File: src/rtl/mux_console_responder_if.sv
// CPU-side bus of the console responder: address, write strobe/data, read strobe
// and the registered read return.
interface mux_console_responder_if;
    logic [15:0] addressBus;
    logic [7:0]  write_data;
    logic        write_en;
    logic        read_en;
    logic [7:0]  read_data;
    logic        read_valid;

    modport master (
        output addressBus, write_data, write_en, read_en,
        input  read_data, read_valid
    );

    modport slave (
        input  addressBus, write_data, write_en, read_en,
        output read_data, read_valid
    );
endinterface

File: src/rtl/mux_console_responder.sv
// Memory-mapped console: status/data byte window, TX FIFO feeding an 8N1
// serializer, and a one-byte RX holding register fed by a valid/ready handshake.
module mux_console_responder #(
    parameter logic [15:0] BASE_ADDR    = 16'hF200,
    parameter int          FIFO_DEPTH   = 4,
    parameter int          CLKS_PER_BIT = 16
) (
    input  logic                    clock,
    input  logic                    reset,
    mux_console_responder_if.slave  bus,
    output logic                    tx,
    input  logic [7:0]              rx_byte,
    input  logic                    rx_valid,
    output logic                    rx_ready
);
    localparam int PTR_W = $clog2(FIFO_DEPTH);
    localparam int CNT_W = $clog2(FIFO_DEPTH + 1);
    localparam int BIT_W = $clog2(CLKS_PER_BIT);

    localparam logic [1:0] ST_IDLE  = 2'd0;
    localparam logic [1:0] ST_START = 2'd1;
    localparam logic [1:0] ST_DATA  = 2'd2;
    localparam logic [1:0] ST_STOP  = 2'd3;

    logic             hit, rdHit, statusRead, dataRead, dataWrite, flush;
    logic [7:0]       fifoMem [FIFO_DEPTH];
    logic [PTR_W-1:0] wrPtr, rdPtr;
    logic [CNT_W-1:0] count;
    logic             fifoEmpty, fifoFull, pop, push, drop;
    logic [1:0]       state;
    logic [BIT_W-1:0] bitCnt;
    logic [2:0]       bitIdx;
    logic [7:0]       shiftReg;
    logic             txReg, bitDone, txIdle;
    logic             rxFull, txOverrun;
    logic [7:0]       rxHold, readDataReg, statusByte;
    logic             readValidReg;

    assign hit        = bus.addressBus[15:1] == BASE_ADDR[15:1];
    assign rdHit      = bus.read_en & hit;
    assign statusRead = rdHit & ~bus.addressBus[0];
    assign dataRead   = rdHit &  bus.addressBus[0];
    assign dataWrite  = bus.write_en & hit &  bus.addressBus[0];
    assign flush      = bus.write_en & hit & ~bus.addressBus[0] & bus.write_data[7];

    assign fifoEmpty = count == '0;
    assign fifoFull  = count == CNT_W'(FIFO_DEPTH);
    assign bitDone   = bitCnt == BIT_W'(CLKS_PER_BIT - 1);
    assign txIdle    = fifoEmpty && (state == ST_IDLE);

    // The serializer takes a byte either from idle or straight out of a finished stop bit.
    assign pop  = !flush && !fifoEmpty && ((state == ST_IDLE) || (state == ST_STOP && bitDone));
    assign push = dataWrite && (!fifoFull || pop);
    assign drop = dataWrite && fifoFull && !pop;

    assign statusByte = {4'b0000, txOverrun, txIdle, ~fifoFull, rxFull};

    assign tx             = txReg;
    assign rx_ready       = ~rxFull;
    assign bus.read_data  = readDataReg;
    assign bus.read_valid = readValidReg;

    always_ff @(posedge clock) begin
        if (push) begin
            fifoMem[wrPtr] <= bus.write_data;
        end
    end

    always_ff @(posedge clock) begin
        if (reset || flush) begin
            wrPtr <= '0;
            rdPtr <= '0;
            count <= '0;
        end else begin
            if (push) wrPtr <= wrPtr + PTR_W'(1);
            if (pop)  rdPtr <= rdPtr + PTR_W'(1);
            case ({push, pop})
                2'b10:   count <= count + CNT_W'(1);
                2'b01:   count <= count - CNT_W'(1);
                default: count <= count;
            endcase
        end
    end

    always_ff @(posedge clock) begin
        if (reset || flush) begin
            state    <= ST_IDLE;
            bitCnt   <= '0;
            bitIdx   <= '0;
            shiftReg <= '0;
            txReg    <= 1'b1;
        end else begin
            case (state)
                ST_IDLE: begin
                    bitCnt <= '0;
                    bitIdx <= '0;
                    if (pop) begin
                        shiftReg <= fifoMem[rdPtr];
                        state    <= ST_START;
                        txReg    <= 1'b0;
                    end
                end
                ST_START: begin
                    if (bitDone) begin
                        state  <= ST_DATA;
                        bitCnt <= '0;
                        bitIdx <= '0;
                        txReg  <= shiftReg[0];
                    end else begin
                        bitCnt <= bitCnt + BIT_W'(1);
                    end
                end
                ST_DATA: begin
                    if (bitDone) begin
                        bitCnt <= '0;
                        if (bitIdx == 3'd7) begin
                            state  <= ST_STOP;
                            bitIdx <= '0;
                            txReg  <= 1'b1;
                        end else begin
                            bitIdx <= bitIdx + 3'd1;
                            txReg  <= shiftReg[bitIdx + 3'd1];
                        end
                    end else begin
                        bitCnt <= bitCnt + BIT_W'(1);
                    end
                end
                default: begin
                    if (bitDone) begin
                        bitCnt <= '0;
                        bitIdx <= '0;
                        if (pop) begin
                            shiftReg <= fifoMem[rdPtr];
                            state    <= ST_START;
                            txReg    <= 1'b0;
                        end else begin
                            state <= ST_IDLE;
                            txReg <= 1'b1;
                        end
                    end else begin
                        bitCnt <= bitCnt + BIT_W'(1);
                    end
                end
            endcase
        end
    end

    // A status read returns the pre-clear overrun flag, since readDataReg samples it at the same edge.
    always_ff @(posedge clock) begin
        if (reset) begin
            txOverrun <= 1'b0;
        end else if (drop) begin
            txOverrun <= 1'b1;
        end else if (statusRead) begin
            txOverrun <= 1'b0;
        end
    end

    always_ff @(posedge clock) begin
        if (reset) begin
            rxFull <= 1'b0;
            rxHold <= '0;
        end else begin
            if (dataRead) rxFull <= 1'b0;
            if (rx_valid && !rxFull) begin
                rxFull <= 1'b1;
                rxHold <= rx_byte;
            end
        end
    end

    always_ff @(posedge clock) begin
        if (reset) begin
            readDataReg  <= '0;
            readValidReg <= 1'b0;
        end else begin
            readValidReg <= rdHit;
            if (rdHit) begin
                readDataReg <= bus.addressBus[0] ? rxHold : statusByte;
            end else begin
                readDataReg <= '0;
            end
        end
    end
endmodule

File: src/flat_wrapper.sv
// flat-port wrapper written by rule: the top's interface ports become plain ports
module mux_console_responder_flat 
#(
    parameter logic [15:0] BASE_ADDR    = 16'hF200,
    parameter int          FIFO_DEPTH   = 4,
    parameter int          CLKS_PER_BIT = 16
)
  (clock, reset, tx, rx_byte, rx_valid, rx_ready, bus_addressBus, bus_write_data, bus_write_en, bus_read_en, bus_read_data, bus_read_valid);
  mux_console_responder_if bus_i ();
  input  logic clock;
  input  logic reset;
  output logic tx;
  input  logic [7:0] rx_byte;
  input  logic rx_valid;
  output logic rx_ready;
  input wire logic [$bits(bus_i.addressBus)-1:0] bus_addressBus;
  input wire logic [$bits(bus_i.write_data)-1:0] bus_write_data;
  input wire logic [$bits(bus_i.write_en)-1:0] bus_write_en;
  input wire logic [$bits(bus_i.read_en)-1:0] bus_read_en;
  output wire logic [$bits(bus_i.read_data)-1:0] bus_read_data;
  output wire logic [$bits(bus_i.read_valid)-1:0] bus_read_valid;
  assign bus_i.addressBus = bus_addressBus;
  assign bus_i.write_data = bus_write_data;
  assign bus_i.write_en = bus_write_en;
  assign bus_i.read_en = bus_read_en;
  assign bus_read_data = bus_i.read_data;
  assign bus_read_valid = bus_i.read_valid;
  mux_console_responder #(.BASE_ADDR(BASE_ADDR), .FIFO_DEPTH(FIFO_DEPTH), .CLKS_PER_BIT(CLKS_PER_BIT)) u_core (.clock(clock), .reset(reset), .bus(bus_i), .tx(tx), .rx_byte(rx_byte), .rx_valid(rx_valid), .rx_ready(rx_ready));
endmodule
File: config.mk
export PLATFORM = asap7
export DESIGN_NAME = mux_console_responder_flat
export DESIGN_NICKNAME = d
export VERILOG_FILES = /design/src/rtl/mux_console_responder_if.sv /design/src/rtl/mux_console_responder.sv /design/src/flat_wrapper.sv
export SDC_FILE = /design/constraint.sdc
export NUM_CORES = 1
export LEC_CHECK = 0
export ABC_AREA = 1
export BUFFER_PORTS_ARGS = -buffer_cell BUFx2_ASAP7_75t_R
export CAP_MARGIN = 20
export CORE_ASPECT_RATIO = 0.8
export CORE_MARGIN = 1
export CORE_UTILIZATION = 35
export CORNER = BC
export CTS_CLUSTER_SIZE = 24
export DETAILED_ROUTE_END_ITERATION = 7
export GPL_TIMING_DRIVEN = 0
export PLACE_DENSITY = 0.65
export SYNTH_ARGS = -nofsm -noshare
export SYNTH_HDL_FRONTEND = slang
export SYNTH_SLANG_ARGS = --single-unit
File: constraint.sdc
# times in ps, capacitances in fF
create_clock -name clock -period 247 [get_ports clock]
set_clock_uncertainty 5 [all_clocks]
set_input_delay 12.35 -clock clock [delete_from_list [all_inputs] [get_ports clock]]
set_output_delay 12.35 -clock clock [all_outputs]
set_load 0.5 [all_outputs]
==> metrics, run 1 <==
FF/Latch Area=roughly 23 µm²; post-synth top area cell=DFFHQNx1; Critical Path Sink Type=flop; Antenna Cells=0; Yosys reg bits=78; f_max=4.23 GHz; Final period util=95.8%; initial DRC count=between 90 and 100; Avg Cell Area, Syn=0.123 µm²; post-CTS sizing=0; clk sinks=78; PwrDens=16500 nW/µm²; cell count after synthesis=476; area grow syn2layout=19.4%; post-place instance area=64.3 µm²; Multi-input gate area=30.5 µm²; CTS Buf Count=9; Root Driver=BUFx4; post-synthesis async set-or-reset flop share=0%; Slew HR=76.4%; clock slew at reported path FFs=approximately 19 ps; HP Class=input pin to flop; DP Wirelength=between 800 and 900 µm; Synth area leaders=DFFHQNx1, NAND2x1, OA21x2; antenna viol nets, final=0; share of post-route cells with drive strength above 1=between 30% and 40%; outcome=completed; Via Count=~4200; initial cell density of the core=35.8%; Total GRT Usage=6.33%; nature of the critical path startpoint=flop; DIE AREA=223 µm²; Max stage delay cell, worst path=DFFHQNx1; vias in the first global route=around 4000; top-count cell post-synth=NAND2x1; main flop type after synthesis=DFFHQNx1; worst-margin pin slew=75.4 ps; GR Util M3=11.6%; final wirelength=1.10 mm; Worst EP required=between 200 and 300 ps; max-cap violations=0; Die Wd=16.4 µm; mapped cell area=58.4 µm²; top cell type's share of synthesized area=between 30% and 40%; proportion of synthesized chip area in sequential cells=39.0%; Buffers on Ports=47; leak pwr=45.9 nW; DR vias/cell=6.23; final worst path period need=roughly 240 ps; Pins Over Slew Limit=0; Clock Path Buffers=2; Site Rows=42; gpl congestion=0.555; chip height=13.6 µm; Crit Path Max Fanout=10; max incr delay on CP=49 ps; RSZ-0062 raised after global routing=false; # setup viols final=0; Synth warnings=1; largest net degree at the start of global routing=14; crit-path cells=NOR2x2, NAND2x2, OAI21x1, NAND2x2, INVx2, OAI21x1, AO21x2, BUFx6f, OR4x1, NAND2x1; Post-synth top cells=NAND2x1, DFFHQNx1, INVx1; DRC viols=0; CTS tree=built; Final Hold Fails=0; first-pass GRT wire length=1.79 mm; M4 usage=under 10%; critical path class=flop to flop; Ports=48; fillers=794; setup bufs post-CTS=0; library cells used by synthesis=29; Final Instance Area=69.7 µm²; setup TNS=0 ps; core area=163 µm²; aggregate global routing overflow=0; Net Count, Synth=~510; mean routed wirelength per cell=approximately 1.6 µm; Worst-Skew Late Latency=48 ps; CP arrival=271 ps; nets=620; GR Layer Usage M2=between 15 and 20%; H-tree levels=3; drt first pass iters=4; Worst IR Drop VDD=5.71 mV; most used routing layer=M2
[power breakdown]
group          switching, mW  internal, mW
clock                  0.176         0.165
sequential            0.0176         0.522
combinational          0.143         0.129
total                  0.336         0.817
[metal layers]
layer / part of all wire (%) / wire, µm
M7: 0 / 0
M6: 0 / 0
M5: 4.5 / 50
M4: 7.4 / 82
M3: 45 / 493
M2: 43 / 478
[through the flow]
stage          hold WS (ps)  power, mW  utilization, %  cells  worst slack, ps
5_1_grt               0.358       1.19            42.8    672            0.698
4_1_cts               0.224       1.16            42.7    671             11.7
2_1_floorplan          2.08      0.769               -    476             27.7
3_5_place_dp           18.3      0.812            39.4    607             10.5
3_3_place_gp           18.4      0.810            39.4    607             12.8
6_report               1.57       1.15            42.8    672             10.4
[worst paths after layout]
kind	startpoint	end	slack (ps)	cells past startpoint
min	bus_write_data[5]	u_core.fifoMem[2][5]	2	5
max	u_core.bitCnt[0]	u_core.fifoMem[0][3]	10	10
max reg2reg	u_core.bitCnt[0]	u_core.fifoMem[0][3]	10	10
min reg2reg	u_core.bitCnt[3]	u_core.bitCnt[3]	38	1
[layout by cell type, fill, tap and decap left out, drive strengths merged]
cell type / count
AOI21: 10
OR2: 2
NAND3: 4
AO21: 24
BUF: 128
INV: 82
OA21: 34
XOR2: 2
AO32: 10
DFFHQN: 78
AOI221: 1
NOR2: 42
OAI21: 21
AO221: 1
OR4: 18
OA211: 11
XNOR2: 1
NAND2: 94
AND2: 11
NOR3: 2
AND3: 12
[kinds of logic (layout without fill, tap and decap cells)]
group | Yosys count | in the layout | share of synthesized area [%]
flip-flops | 78 | 78 | 39.0
AND/OR/NAND/NOR | 185 | 185 | 30.9
XOR/XNOR | 3 | 3 | 0.824
AO/OA/AOI/OAI | 112 | 112 | 20.6
buffers and inverters | 98 | 210 | 8.72
[timing repair]
item / 4_1_cts / 5_1_grt
hold endpoints to repair: 50 / 1
endpoints found under the setup margin: 0 / 0
hold buffers: 48 / 1
[state kept, by name (all words and copies together) (netlist names), named ones only]
name	count
u_core.bitIdx	3
u_core.bitCnt	4
u_core.rxFull	1
u_core.wrPtr	2
u_core.tx	1
u_core.rdPtr	2
u_core.bus.read_data	8
u_core.txOverrun	1
u_core.state	2
u_core.count	3
u_core.fifoMem	32
u_core.bus.read_valid	1
u_core.rxHold	8
u_core.shiftReg	8
[final cells by class]
class | instances | area share [%]
Multi-Input combinational cell | 300 | 43.8
Sequential cell | 78 | 32.6
Timing Repair Buffer | 96 | 10.0
Inverter | 79 | 5.02
Tap cell | 84 | 3.51
Buffer | 19 | 2.28
Clock buffer | 13 | 2.26
Clock inverter | 3 | 0.418
[critical path: cells and delay by family (launching register included)]
family / cells / cell delay [ps]
AO/OA/AOI/OAI: 3 / 70
buffers and inverters: 2 / 27
flip-flops: 1 / 49
AND/OR/NAND/NOR: 5 / 72
No activity file was read; power rests on OpenSTA's default activity.
==> run 2: changes to the inputs <==
- clock period: 247 -> 260 ps (I/O delays scaled with it)
==> run 2 against run 1 <==
Net effect:
- clock-buffer cell count did not move
- cell count is 0.45% lower
- largest power group unchanged
- critical path depth unchanged
- final area decreased by 0.31%
- combinational power fell by 6%
- worst setup slack better by 13 ps
- highest routed layer unchanged
==> metrics, run 2 (synthesized netlist as in run 1, its figures left out) <==
Hold Path End=u_core.fifoMem[2][5]; highest layer used for signal routing=M5; Die Wd=16.4 µm (unchanged); chip height=13.6 µm (unchanged); Root Driver=BUFx4; max incr delay on CP=49 ps (about the same); clock slew at reported path FFs=19 ps (about the same); Via Count=4121 (-1.6%); worst hold path startpoint=bus_write_data[5]; RR Endpoint=u_core.fifoMem[0][6]; most frequent cells in the layout=BUFx2, NAND2x1, DFFHQNx1; mean routed wirelength per cell=1.64 µm (about the same); Clock Path Buffers=2 (unchanged); Slew HR=76.7% (+0.27 points); setup slack after layout=23.8 ps (+13.5 ps); Worst Hold Depth=5 (unchanged); core area=163 µm² (unchanged); CTS Buf Count=9 (unchanged); vias in the first global route=3971 (-0.90%); Total GRT Usage=6.30% (-0.034 points); Design Power=1.09 mW (-5.2%); Critical Path Sink Type=flop; PwrDens=15700 nW/µm² (-4.9%); Site Rows=42 (unchanged); HP Class=input pin to flop; antenna viol nets, final=0 (unchanged); largest net degree at the start of global routing=14 (unchanged); CP arrival=271 ps (about the same); Crit Path Max Fanout=10 (unchanged); worst-margin pin slew=74.6 ps (-0.848 ps); reg2reg setup slack=24 ps (+13 ps); Hold-fix buffers, CTS=43 (-10%); max reg flops=32 (unchanged); nature of the critical path startpoint=flop; gpl congestion=0.555 (unchanged); outcome=completed; CTS tree=built; number of cells after detailed placement=607 (unchanged); f_max=4.23 GHz (+0.20%); Top reg by flops=u_core.fifoMem; Worst EP required=295 ps (+13 ps); Buffers on Ports=47 (unchanged); leak pwr=45.7 nW (-0.33%); Final period util=90.8% (-5.0 points); max-cap violations=0 (unchanged); initial cell density of the core=35.8% (unchanged); DP Wirelength=845 µm (unchanged); H-tree levels=3 (unchanged); hold_ws=2.64 ps (+1.06 ps); critical path class=flop to flop; post-CTS sizing=0 (unchanged); DIE AREA=223 µm² (unchanged); worst r2r src=u_core.bitCnt[0]; final wirelength=1.10 mm (-0.36%); final worst path period need=236 ps (-0.474 ps); Ports=48 (unchanged); fillers=792 (-0.25%); Max stage delay cell, worst path=DFFHQNx1; Worst IR Drop VDD=5.42 mV (-5.0%); M4 WL=80 µm (-2.4%); Pins Over Slew Limit=0 (unchanged); first-pass GRT wire length=1.78 mm (-0.61%); Worst-Skew Late Latency=48 ps (about the same); share of post-route cells with drive strength above 1=36.1% (-0.33 points); crit-path cells=NOR2x2, NAND2x2, OAI21x1, NAND2x2, INVx2, OAI21x1, AO21x2, BUFx6f, OR4x1, NAND2x1; M2 wire length=475 µm (-0.63%); DRC viols=0 (unchanged); M3 routed WL=489 µm (-0.81%); Antenna Cells=0 (unchanged); nets=617 (-0.48%); clk sinks=78 (unchanged); commonest non-fill, non-tap cell in the layout=BUFx2; aggregate global routing overflow=0 (unchanged); Final Hold Fails=0 (unchanged); DR vias/cell=6.16 (-1.1%); setup TNS=0 ps (unchanged); Non-Filler Instances=669 (-0.45%); RSZ-0062 raised after global routing=false; initial DRC count=116 (+27%); # setup viols final=0 (unchanged); drt first pass iters=4 (unchanged); Placement Setup Slack=23.5 ps (+13.0 ps); worst reg-to-reg path cell count=10 (unchanged); setup bufs post-CTS=0 (unchanged); area grow syn2layout=19.0%
==> run 2: per-layer routing <==
| metal | up-vias | GRT usage [%] |
|---|---|---|
| M2 | 2130 | 15.2 |
| M3 | 197 | 11.5 |
| M1 | 1741 | - |
| M4 | 53 | 1.94 |
| M5 | 0 | 2.24 |
| M7 | - | 0 |
| M6 | 0 | 0 |
==> run 2: per-stage QoR <==
stage,instance area (µm²),utilization [%]
3_3_place_gp,64.3,39.4
5_1_grt,69.5,42.7
4_1_cts,69.3,42.5
3_5_place_dp,64.3,39.4
2_1_floorplan,58.4,-
6_report,69.5,42.7
==> run 2: worst max-delay path: cells and delay by family, from the launching register on <==
kind | cells | cell delay (ps)
buffers and inverters | 2 | 27
DFF | 1 | 49
and+or+nand+nor | 5 | 72
AOI/OAI and AO/OA | 3 | 70
==> run 2: report_power, final <==
part           switching [mW]  internal (mW)  total [mW]
sequential             0.0168          0.496       0.513
combinational           0.136          0.122       0.257
clock                   0.167          0.157       0.324
total                   0.319          0.774        1.09
==> run 2: layout make-up <==
| class | count | area (µm²) | share of cell area (%) |
|---|---|---|---|
| Multi-Input combinational cell | 300 | 30.5 | 44.0 |
| Sequential cell | 78 | 22.7 | 32.7 |
| Timing Repair Buffer | 93 | 6.78 | 9.76 |
| Inverter | 79 | 3.50 | 5.04 |
| Tap cell | 84 | 2.45 | 3.53 |
| Buffer | 19 | 1.59 | 2.29 |
| Clock buffer | 13 | 1.57 | 2.27 |
| Clock inverter | 3 | 0.292 | 0.420 |
==> run 2: worst max path at each step <==
stage / startpoint / endpoint / slack, ps / depth (start not counted)
4_1_cts: u_core.bitCnt[0] / u_core.fifoMem[0][6] / 25 / 10
5_1_grt: u_core.bitCnt[0] / u_core.fifoMem[0][3] / 14 / 10
6_report: u_core.bitCnt[0] / u_core.fifoMem[0][6] / 24 / 10
3_3_place_gp: u_core.bitCnt[0] / u_core.fifoMem[0][3] / 26 / 10
2_1_floorplan: u_core.bitCnt[0] / u_core.fifoMem[0][0] / 41 / 10
3_5_place_dp: u_core.bitCnt[0] / u_core.fifoMem[3][5] / 24 / 10
==> run 3: changes to the inputs <==
- ABC_AREA: 1 -> not set
==> run 3 against run 2 <==
Net effect:
- register-to-register slack worse by 17 ps
- final area is 5.8% lower
- maximum frequency is 6.7% lower
- hold slack worse by 1.2 ps
- sequential power is 7.4% higher
- die area is 6.5% lower
- critical endpoint is now u_core.fifoMem[3][5]
- largest cell class unchanged
- power is 24% higher
- wire length hardly changed
- combinational power is 76% higher
- non-clock buffer count is 7 higher
==> metrics, run 3 <==
crit-path cells=OR4x1, BUFx3, OR3x1, AOI21x1, AOI21x1, OR4x1, BUFx3, OA21x2; nature of the critical path startpoint=flop; Total GRT Usage=6.67% (+0.38 points); Ports=48 (unchanged); CP arrival=295 ps (+24 ps); CTS tree=built; top-count cell post-synth=DFFHQNx1; M4 usage=2.11% (+0.17 points); Synth area leaders=DFFHQNx1, OA211x2, AO21x1; aggregate global routing overflow=0 (unchanged); Final period util=97.3% (+6.5 points); share of post-route cells with drive strength above 1=39.6% (+3.5 points); Multi-input gate area=26.6 µm² (-13%); max reg flops=32 (unchanged); GR Layer Usage M2=15.2% (-0.047 points); Crit Path Max Fanout=9 (-1); leak pwr=43.4 nW (-5.2%); mapped cell area=54.0 µm² (-7.5%); Slew HR=80.0% (+3.3 points); max-cap violations=0 (unchanged); largest net degree at the start of global routing=15 (+1); clk sinks=78 (unchanged); Final Util=43.9% (+1.2 points); core area=149 µm² (-8.3%); Placement Setup Slack=2.24 ps (-21.3 ps); Final Hold Fails=0 (unchanged); RR Endpoint=u_core.fifoMem[3][5]; Worst IR Drop VDD=4.78 mV (-12%); Root Driver=BUFx4; # setup viols final=0 (unchanged); Worst Hold Depth=3 (-2); Avg Cell Area, Syn=0.123 µm² (+0.51%); DR vias/cell=6.62 (+7.4%); Yosys reg bits=78 (unchanged); main flop type after synthesis=DFFHQNx1; proportion of synthesized chip area in sequential cells=42.1% (+3.2 points); setup slack after layout=7.00 ps (-16.8 ps); mean routed wirelength per cell=1.74 µm (+5.9%); post-synth top area cell=DFFHQNx1; vias in the first global route=4088 (+2.9%); DIE AREA=208 µm² (-6.5%); outcome=completed; Hold Path End=u_core.bus.read_data[1]; PwrDens=20600 nW/µm² (+31%); initial DRC count=117 (+0.86%); worst hold path startpoint=bus_addressBus[0]; most used routing layer=M2; Buffers on Ports=46 (-2.1%); area grow syn2layout=21.3%; Post-synth top cells=DFFHQNx1, INVx1, AO21x1; most frequent cells in the layout=BUFx2, DFFHQNx1, INVx1; Antenna Cells=0 (unchanged); antenna viol nets, final=0 (unchanged); FF/Latch Area=22.8 µm² (about the same); Die Wd=15.9 µm (-3.4%); Critical Path Sink Type=flop; top cell type's share of synthesized area=42.1% (+3.2 points); RSZ-0062 raised after global routing=false; fillers=744 (-6.1%); clock slew at reported path FFs=20 ps (about the same); Site Rows=40 (-4.8%); HP Class=input pin to flop; Worst-Skew Late Latency=49 ps (about the same); CTS Buf Count=9 (unchanged); library cells used by synthesis=25 (-14%); post-synthesis async set-or-reset flop share=0% (unchanged); final wirelength=1.10 mm (about the same); Synth warnings=1 (unchanged); drt first pass iters=4 (unchanged); gpl congestion=0.534 (-3.8%); Clock Path Buffers=2 (unchanged); Pins Over Slew Limit=0 (unchanged); final worst path period need=253 ps (+16.8 ps); Net Count, Synth=475 (-7.4%); f_max=3.95 GHz (-6.7%); Max stage delay cell, worst path=DFFHQNx2; Top reg by flops=u_core.fifoMem; cell count after synthesis=438 (-8.0%); nets=583 (-5.5%); worst reg-to-reg path cell count=8 (-2); setup TNS=0 ps (unchanged); GR Util M3=12.8% (+1.3 points); critical path class=flop to flop; max incr delay on CP=52 ps (+3 ps); reg2reg setup slack=7 ps (-17 ps); worst-margin pin slew=64.0 ps (-10.6 ps); DP Wirelength=811 µm (-4.1%); initial cell density of the core=36.2% (+0.32 points); chip height=13.1 µm (-3.3%); Via Count=4176 (+1.3%); worst r2r src=u_core.bitCnt[0]; H-tree levels=3 (unchanged); Design Power=1.35 mW (+24%); commonest non-fill, non-tap cell in the layout=BUFx2; Worst EP required=302 ps (+7 ps); first-pass GRT wire length=1.78 mm (-0.22%); DRC viols=0 (unchanged)
-- run 3: cell types whose count changed after synthesis, sizes merged, moves of 16 or more --
cell,previous run,this run
NAND2,94,39
NOR2,42,10
OA211,11,38
OR3,0,22
AO21,24,44
AND3,12,28
-- run 3: power by group --
group | switching (mW) | total [mW] | leakage, nW | internal (mW)
combinational | 0.233 | 0.452 | 28.9 | 0.218
clock | 0.176 | 0.349 | 1.71 | 0.173
sequential | 0.0294 | 0.551 | 12.7 | 0.522
total | 0.439 | 1.35 | 43.4 | 0.913
-- run 3: repair_timing --
| action | 4_1_cts | 5_1_grt |
|---|---|---|
| setup buffers | 0 | 0 |
| gates resized for setup | 0 | 3 |
| hold endpoints to repair | 49 | 7 |
| hold buffers | 45 | 6 |
| endpoints found under the setup margin | 0 | 20 |
-- run 3: how the worst max path moves through the flow --
stage,start,to,slack (ps),depth (start not counted)
final,u_core.bitCnt[0],u_core.fifoMem[3][5],7,8
after global routing,u_core.bitCnt[0],u_core.fifoMem[0][6],0.8,7
after CTS,u_core.bitCnt[0],u_core.fifoMem[0][4],4,8
after detailed placement,u_core.bitCnt[0],u_core.fifoMem[0][4],2,8
after global placement,u_core.bitCnt[0],u_core.fifoMem[3][4],4,8
after floorplan,u_core.bitCnt[0],u_core.fifoMem[1][0],20,8
-- run 3: layout make-up --
type                            count  area share (%)
Tap cell                           80            3.56
Inverter                           68            4.54
Multi-Input combinational cell    270            40.6
Sequential cell                    78            34.8
Timing Repair Buffer               97            10.8
Buffer                             22            2.58
Clock buffer                       11            2.43
Clock inverter                      5           0.690
-- run 3: critical path, delay by kind of cell (launching register included) --
family	cells	cell delay, ps
DFF	1	52
AOI/OAI and AO/OA	3	66
and+or+nand+nor	3	86
buffers and inverters	2	38
-- run 3: metal layers --
| layer | vias up | wire (µm) |
|---|---|---|
| M1 | 1719 | - |
| M2 | 2217 | 460 |
| M3 | 193 | 515 |
| M4 | 47 | 74 |
| M5 | 0 | 49 |
| M6 | 0 | 0 |
| M7 | - | 0 |
-- run 3: logic make-up (layout without fill, tap and decap cells) --
group | Yosys count | count (layout) | share of synthesized area [%]
buffers and inverters | 90 | 203 | 8.59
DFF | 78 | 78 | 42.1
and+or+nand+nor | 141 | 141 | 24.0
xor gates and xnor gates | 2 | 2 | 0.594
AOI/OAI and AO/OA | 127 | 127 | 24.7
-- run 3: per-stage QoR --
stage	hold slack, ps	instances	area [µm²]
final	1.42	631	65.5
after CTS	0.0977	625	65.0
after floorplan	2.73	438	54.0
after detailed placement	18.3	564	59.7
after global routing	0.0137	631	65.5
after global placement	18.1	564	59.7
